===== src/rtl/ram_arbiter_if.sv =====
// ram_arbiter_if: fetch, data and RAM bus signals shared by the CPU side, the arbiter and the RAM.
interface ram_arbiter_if;
    logic        i_valid;
    logic [31:0] i_address;
    logic        i_ready;
    logic        i_rvalid;
    logic [31:0] i_rdata;
    logic        i_error;
    logic        d_valid;
    logic [3:0]  d_control;
    logic [31:0] d_address;
    logic [31:0] d_wdata;
    logic        d_ready;
    logic        d_rvalid;
    logic [31:0] d_rdata;
    logic        d_error;
    logic [3:0]  ram_control;
    logic [31:0] ram_address;
    logic [31:0] ram_write_data;
    logic [31:0] ram_read_data;
    modport master (
        output i_valid, i_address, d_valid, d_control, d_address, d_wdata, ram_read_data,
        input  i_ready, i_rvalid, i_rdata, i_error, d_ready, d_rvalid, d_rdata, d_error,
        input  ram_control, ram_address, ram_write_data
    );
    modport slave (
        input  i_valid, i_address, d_valid, d_control, d_address, d_wdata, ram_read_data,
        output i_ready, i_rvalid, i_rdata, i_error, d_ready, d_rvalid, d_rdata, d_error,
        output ram_control, ram_address, ram_write_data
    );
endinterface


===== src/rtl/ram_arbiter.sv =====
// ram_arbiter: single-port RAM arbiter, data-priority with bounded fetch starvation, one-cycle responses.
module ram_arbiter #(
    parameter int MAX_DATA_STREAK = 4
) (
    input logic         clock,
    input logic         reset,
    ram_arbiter_if.slave bus
);
    logic [3:0]  r_streak;
    logic        r_i_rvalid, r_i_error, r_d_rvalid, r_d_error;
    logic [31:0] r_i_rdata, r_d_rdata;
    logic        w_at_max, w_gnt_d, w_gnt_i, w_derr, w_i_mis;
    logic [3:0]  w_c;
    logic [31:0] w_rd, w_ext;

    assign w_c      = bus.d_control;
    assign w_rd     = bus.ram_read_data;
    assign w_at_max = r_streak == 4'(MAX_DATA_STREAK);
    assign w_gnt_d  = bus.d_valid & ~(bus.i_valid & w_at_max);
    assign w_gnt_i  = bus.i_valid & ~w_gnt_d;
    assign w_i_mis  = |bus.i_address[1:0];
    assign w_derr   = (w_c[1] & w_c[2])
                    | (~w_c[1] & ~w_c[2] & |bus.d_address[1:0])
                    | (w_c[2] & bus.d_address[0]);
    assign w_ext    = w_c[3] ? w_rd
                    : w_c[1] ? {{24{w_rd[7]}}, w_rd[7:0]}
                    : w_c[2] ? {{16{w_rd[15]}}, w_rd[15:0]}
                    : w_rd;

    assign bus.i_ready        = w_gnt_i;
    assign bus.d_ready        = w_gnt_d;
    // Erroneous accesses still occupy the bus but never write.
    assign bus.ram_control    = w_gnt_d ? {w_c[3:1], w_c[0] & ~w_derr} : 4'b0000;
    assign bus.ram_address    = w_gnt_d ? bus.d_address : w_gnt_i ? bus.i_address : 32'b0;
    assign bus.ram_write_data = w_gnt_d ? bus.d_wdata : 32'b0;

    assign bus.i_rvalid = r_i_rvalid;
    assign bus.i_rdata  = r_i_rdata;
    assign bus.i_error  = r_i_error;
    assign bus.d_rvalid = r_d_rvalid;
    assign bus.d_rdata  = r_d_rdata;
    assign bus.d_error  = r_d_error;

    always_ff @(posedge clock or negedge reset) begin
        if (!reset) begin
            r_streak   <= 4'd0;
            r_i_rvalid <= 1'b0;
            r_i_error  <= 1'b0;
            r_i_rdata  <= 32'b0;
            r_d_rvalid <= 1'b0;
            r_d_error  <= 1'b0;
            r_d_rdata  <= 32'b0;
        end else begin
            r_streak   <= (!bus.i_valid || w_gnt_i) ? 4'd0
                        : (w_gnt_d && !w_at_max) ? r_streak + 4'd1 : r_streak;
            r_i_rvalid <= w_gnt_i;
            r_i_error  <= w_gnt_i & w_i_mis;
            r_i_rdata  <= (w_gnt_i && !w_i_mis) ? w_rd : 32'b0;
            r_d_rvalid <= w_gnt_d;
            r_d_error  <= w_gnt_d & w_derr;
            r_d_rdata  <= (w_gnt_d && !w_c[0] && !w_derr) ? w_ext : 32'b0;
        end
    end
endmodule


===== src/flat_wrapper.sv =====
// flat-port wrapper written by rule: the top's interface ports become plain ports
module ram_arbiter_flat 
#(
    parameter int MAX_DATA_STREAK = 4
)
  (clock, reset, bus_i_valid, bus_i_address, bus_d_valid, bus_d_control, bus_d_address, bus_d_wdata, bus_ram_read_data, bus_i_ready, bus_i_rvalid, bus_i_rdata, bus_i_error, bus_d_ready, bus_d_rvalid, bus_d_rdata, bus_d_error, bus_ram_control, bus_ram_address, bus_ram_write_data);
  ram_arbiter_if bus_i ();
  input logic clock;
  input logic reset;
  input wire logic [$bits(bus_i.i_valid)-1:0] bus_i_valid;
  input wire logic [$bits(bus_i.i_address)-1:0] bus_i_address;
  input wire logic [$bits(bus_i.d_valid)-1:0] bus_d_valid;
  input wire logic [$bits(bus_i.d_control)-1:0] bus_d_control;
  input wire logic [$bits(bus_i.d_address)-1:0] bus_d_address;
  input wire logic [$bits(bus_i.d_wdata)-1:0] bus_d_wdata;
  input wire logic [$bits(bus_i.ram_read_data)-1:0] bus_ram_read_data;
  output wire logic [$bits(bus_i.i_ready)-1:0] bus_i_ready;
  output wire logic [$bits(bus_i.i_rvalid)-1:0] bus_i_rvalid;
  output wire logic [$bits(bus_i.i_rdata)-1:0] bus_i_rdata;
  output wire logic [$bits(bus_i.i_error)-1:0] bus_i_error;
  output wire logic [$bits(bus_i.d_ready)-1:0] bus_d_ready;
  output wire logic [$bits(bus_i.d_rvalid)-1:0] bus_d_rvalid;
  output wire logic [$bits(bus_i.d_rdata)-1:0] bus_d_rdata;
  output wire logic [$bits(bus_i.d_error)-1:0] bus_d_error;
  output wire logic [$bits(bus_i.ram_control)-1:0] bus_ram_control;
  output wire logic [$bits(bus_i.ram_address)-1:0] bus_ram_address;
  output wire logic [$bits(bus_i.ram_write_data)-1:0] bus_ram_write_data;
  assign bus_i.i_valid = bus_i_valid;
  assign bus_i.i_address = bus_i_address;
  assign bus_i.d_valid = bus_d_valid;
  assign bus_i.d_control = bus_d_control;
  assign bus_i.d_address = bus_d_address;
  assign bus_i.d_wdata = bus_d_wdata;
  assign bus_i.ram_read_data = bus_ram_read_data;
  assign bus_i_ready = bus_i.i_ready;
  assign bus_i_rvalid = bus_i.i_rvalid;
  assign bus_i_rdata = bus_i.i_rdata;
  assign bus_i_error = bus_i.i_error;
  assign bus_d_ready = bus_i.d_ready;
  assign bus_d_rvalid = bus_i.d_rvalid;
  assign bus_d_rdata = bus_i.d_rdata;
  assign bus_d_error = bus_i.d_error;
  assign bus_ram_control = bus_i.ram_control;
  assign bus_ram_address = bus_i.ram_address;
  assign bus_ram_write_data = bus_i.ram_write_data;
  ram_arbiter #(.MAX_DATA_STREAK(MAX_DATA_STREAK)) u_core (.clock(clock), .reset(reset), .bus(bus_i));
endmodule

===== config.mk =====
export PLATFORM = ihp-sg13g2
export DESIGN_NAME = ram_arbiter_flat
export DESIGN_NICKNAME = d
export VERILOG_FILES = /design/src/rtl/ram_arbiter_if.sv /design/src/rtl/ram_arbiter.sv /design/src/flat_wrapper.sv
export SDC_FILE = /design/constraint.sdc
export NUM_CORES = 1
export LEC_CHECK = 0
export BUFFER_PORTS_ARGS = -buffer_cell sg13g2_buf_2
export CORE_MARGIN = 25
export CORE_UTILIZATION = 43
export DETAILED_ROUTE_END_ITERATION = 10
export HOLD_SLACK_MARGIN = 0.06
export PLACE_DENSITY_LB_ADDON = 0.12
export SLEW_MARGIN = 20
export SYNTH_ARGS = -nofsm -noshare
export SYNTH_HDL_FRONTEND = slang
export SYNTH_SLANG_ARGS = --single-unit

===== constraint.sdc =====
create_clock -name clock -period 1.6 [get_ports clock]
set_clock_uncertainty 0.2 [all_clocks]
set_input_delay 0.32 -clock clock [delete_from_list [all_inputs] [get_ports clock]]
set_output_delay 0.32 -clock clock [all_outputs]
set_load 0.05 [all_outputs]

[Word level (Yosys, flattened, before mapping)]
Index checks and enable logic that the tools add are counted.
Storage, ports and cells
  flip-flop bits (word level): 72
  output and inout bits: 138
  logic and storage cells: 50
Cells by class
  $add $sub $neg: 1
  eq/ne operators: 1
  mux-type cells: 11
  bitwise gates (word level): 17
  reductions and logical operators: 13
Operators with widths (count)
  32-bit two-way mux: 8
  4-bit two-way mux: 3
  1-bit AND: 10
  1-bit zero test: 5
  1-bit inverter: 5
  4-bit by 1-bit adder with 4-bit output, second input constant: 1
  4-bit by 3-bit equality test with 1-bit output, second input constant: 1
  1-bit logical AND: 4
  2-bit OR reduction: 2
  1-bit bitwise OR: 2
  2-bit nonzero test: 1
  1-bit logical OR: 1

[Depth between registers and ports, before layout]
  depth after elaboration: 8
  depth in mapped cells: 8
  depth with buffers taken out: 5

[Worst setup path after synthesis]
OpenSTA, ideal clock, no wires.
  kind: input port to output port
  from: input bus_i_valid
  to: output bus_ram_address[10]
  data arrival time: 1.190 ns
  slack: -0.110 ns
  stages: 7
  buffers on the path: 3
  path through: buf_8 nand4_1 buf_2 nand2_2 inv_4 buf_4 o21ai_1
Between the ends
  word-level cells in the longest chain between the ends: 7
RTL lines
  from (decl): line flat_wrapper.sv:10  | input wire logic [$bits(bus_i.i_valid)-1:0] bus_i_valid;
  1-bit AND: line ram_arbiter.sv:19  | assign w_gnt_d = bus.d_valid & ~(bus.i_valid & w_at_max);
  1-bit inverter: line ram_arbiter.sv:19
  1-bit AND: line ram_arbiter.sv:19
  1-bit inverter: line ram_arbiter.sv:20  | assign w_gnt_i = bus.i_valid & ~w_gnt_d;
  1-bit AND: line ram_arbiter.sv:20
  32-bit two-way mux: line ram_arbiter.sv:34  | assign bus.ram_address = w_gnt_d ? bus.d_address : w_gnt_i ? bus.i_address : 32'b0;
  32-bit two-way mux (*): line ram_arbiter.sv:34
  to (decl): line flat_wrapper.sv:26  | output wire logic [$bits(bus_i.ram_address)-1:0] bus_ram_address;
Mark *: on every way between the ends. The rest lies on a longest branch, timed or not.

[Worst setup path in the final report]
  from: register u_core.r_streak[1]
  to: output bus_ram_address[6]
Between the ends
  word-level cells in the longest chain between the ends: 8
RTL lines
  from (decl): line ram_arbiter.sv:9  | logic [3:0] r_streak;
  from (signal assigned): line ram_arbiter.sv:54  | r_streak <= (!bus.i_valid || w_gnt_i) ? 4'd0
  4-bit by 3-bit equality test with 1-bit output (*): line ram_arbiter.sv:18  | assign w_at_max = r_streak == 4'(MAX_DATA_STREAK);
  1-bit AND (*): line ram_arbiter.sv:19
  1-bit inverter (*): line ram_arbiter.sv:19
  1-bit AND (*): line ram_arbiter.sv:19
  1-bit inverter: line ram_arbiter.sv:20
  1-bit AND: line ram_arbiter.sv:20
  32-bit two-way mux: line ram_arbiter.sv:34
  32-bit two-way mux (*): line ram_arbiter.sv:34
Marked as above.

==> metrics.txt <==
status=finished with violations; failing checks=max-fanout violations, negative setup slack; Rows=31; fillcell total=551; CTS tree=built; tap cell count=0; register area share after synthesis=55.53%; Initial DRC Count=232; peak supply drop=7.184 mV; cell taking the most area after synthesis=dfrbpq_1; Non-Filler Instances=775; Syn Std Cell Area=0.006352 sq mm; Inst Count DP=703; register area=0.003533 sq mm; CTS Root Cell=buf_4; most common cell in the synthesized netlist=nand2_1; vias per cell=5.338; Wirelength per Cell=31.10 um; H-tree levels=4; Data required, critical path=1080 ps; worst skew pair latency=330 ps; final instance area=0.01124 sq mm; top cells by area, synth=dfrbpq_1 (56%), nand2_1 (8.5%), o21ai_1 (6.3%), nand3_1 (4.9%), and2_1 (4.7%); unrepaired setup endpoints after global routing=yes; area of the multi-input gates=0.002353 sq mm; setup violators final=69; initial antenna violation count=0; top-area cell type share of the netlist area=55.53%; Post-Syn Instances=395; chip width=171.5 um; DRT Pass-1 Iters=4; # nets final=905; core area=0.01417 sq mm; synthesis warning total=1; min cycle time layout=1859 ps; Synth Net Count=531; Die ar.=0.02943 sq mm; drc violations=0; starting density of the core=44.82%; max-cap viol count=0; most used flip-flop cell after synthesis=dfrbpq_1; CTS Sinks=72; Max Buffers Root-to-Sink=2; Die Height=171.5 um; Synth-to-Final Area Change=76.89%; WS Path Type=flip-flop to output pin; vias in the first global route=4174; crit start category=flip-flop; largest net degree at the start of global routing=17; final hold vios=0; final setup margin=-258.8 ps; CP arrival=1340 ps; Num CTS Buffers=17; crit-path max FO=7; fraction of layout cells with a size suffix above 1=44.77%; clock slew at reported path FFs=30 ps; DP HPWL=18470 um; GRT Util Overall=10.59%; placed inst area=0.009094 sq mm; Placer Congestion=0.6833; via count=4137; # port buffers=273; diode count=0; total gr overflow=0; number of library cell types mapped by synthesis=25; Rel. slew slack=87.28%; Setup crit end kind=output pin; Worst-Margin Slew=319.0 ps; worst hold-check path type=input port to flip-flop; ANT nets after route=0; Avg Cell Area, Syn=16.08 sq um; Seq cells post-synth=72; Hold Slack=90.85 ps; synth cell count leaders=nand2_1 (74), dfrbpq_1 (72), o21ai_1 (44); max-fanout violation count=1; Leak=306.7 nW; Pwr Density=413.5 mW/mm^2; f_max=538.0 MHz; period utilisation layout=116.2%; total wire length=24110 um; Final Max Slew Viols=0; I/O pin count=274; first-pass GRT wire length=33130 um
[cells in the final DEF, fill, tap and decap left out]
master           n
nor2b_1          1
buf_2          215
dfrbpq_1        69
or2_1            1
a21oi_1         24
buf_4           44
nor4_1           8
buf_8           55
nand2b_1         1
dfrbpq_2         3
inv_2            2
and2_1          19
nand4_1          2
nand2_1         74
nand2_2          2
inv_8            1
buf_1           49
xor2_1           1
buf_16           8
nand3b_1         1
and3_1           4
dlygate4sd3_1   37
nor2_2           3
xnor2_1          2
and2_2          14
o21ai_1         44
inv_1           20
nand3_1         34
nor2_1          37
[area by class of cell]
cell class,count,share of cell area (%)
Inverter,15,0.8720
Clock inverter,8,0.3875
Multi-Input combinational cell,272,20.94
Sequential cell,72,31.44
Clock buffer,17,3.488
Timing Repair Buffer,391,42.87
[worst paths after layout]
kind	start	endpoint	slack (ps)	cells after the start
setup / recovery	u_core.r_streak[1]	bus_ram_address[6]	-260	8
hold / removal	bus_d_control[1]	u_core.bus.d_error	90	4
setup reg to reg	u_core.r_streak[1]	u_core.bus.d_rdata[13]	130	10
hold reg to reg	u_core.r_streak[0]	u_core.r_streak[0]	130	2
max in group asynchronous	reset	u_core.bus.i_rdata[3]	400	4
min in group asynchronous	reset	u_core.bus.d_error	420	2
[metrics by stage]
| step | util, % | TNS (ps) | power [W] | setup slack, ps |
|---|---|---|---|---|
| detailed placement | 64.16 | -3967 | 0.003237 | -128.3 |
| finish | 79.28 | -13070 | 0.004647 | -258.8 |
| floorplan | - | -2456 | 0.002932 | -78.37 |
| global placement | 64.06 | 0 | 0.003226 | 17.05 |
| global route | 79.28 | -19200 | 0.004790 | -350.2 |
| CTS | 77.64 | -10990 | 0.004618 | -218.3 |
[flip-flops by register name, summed over array words and instances, names as in the netlist]
signal,count
u_core.bus.d_rdata,32
u_core.bus.i_rdata,32
u_core.r_streak,4
u_core.bus.d_error,1
u_core.bus.d_rvalid,1
u_core.bus.i_error,1
u_core.bus.i_rvalid,1
[timing repair]
action / CTS / global route
endpoints found under the setup margin: 99 / 70
hold buffers: 37 / 0
gates resized for setup: 116 / 35
setup buffers: 15 / 6
hold endpoints to repair: 68 / 0
pin swaps: 27 / 18
[where the power goes]
group,internal (W),switching [W]
registers,0.00248,0.00000748
clock network,0.000767,0.000466
logic,0.000408,0.000516
total,0.00366,0.000989
[critical path: stages, from the launching register on]
cell and delay [ps]:
dfrbpq_2 190, nor2_2 60, nand4_1 160, nand2_2 110, inv_8 60, buf_8 80, buf_8 70, o21ai_1 120
buf_4 160
[cell families (layout without fill, tap and decap cells)]
kind of cell              after synthesis  after routing  share of synthesized area (%)
and+or+nand+nor                       201            201                          26.19
DFF                                    72             72                          55.53
AOI/OAI and AO/OA                      68             68                          9.712
buffers and inverters                  51            431                          7.883
xor gates and xnor gates                3              3                         0.6855
[metal layers]
layer	up-vias	track usage [%]	routed length (um)
Metal5	-	0	38
Metal4	4	0.04643	658
Metal3	125	17.27	11070
Metal2	1901	25.97	12340
Metal1	2107	-	-
Power figures use the tool's default switching activity.
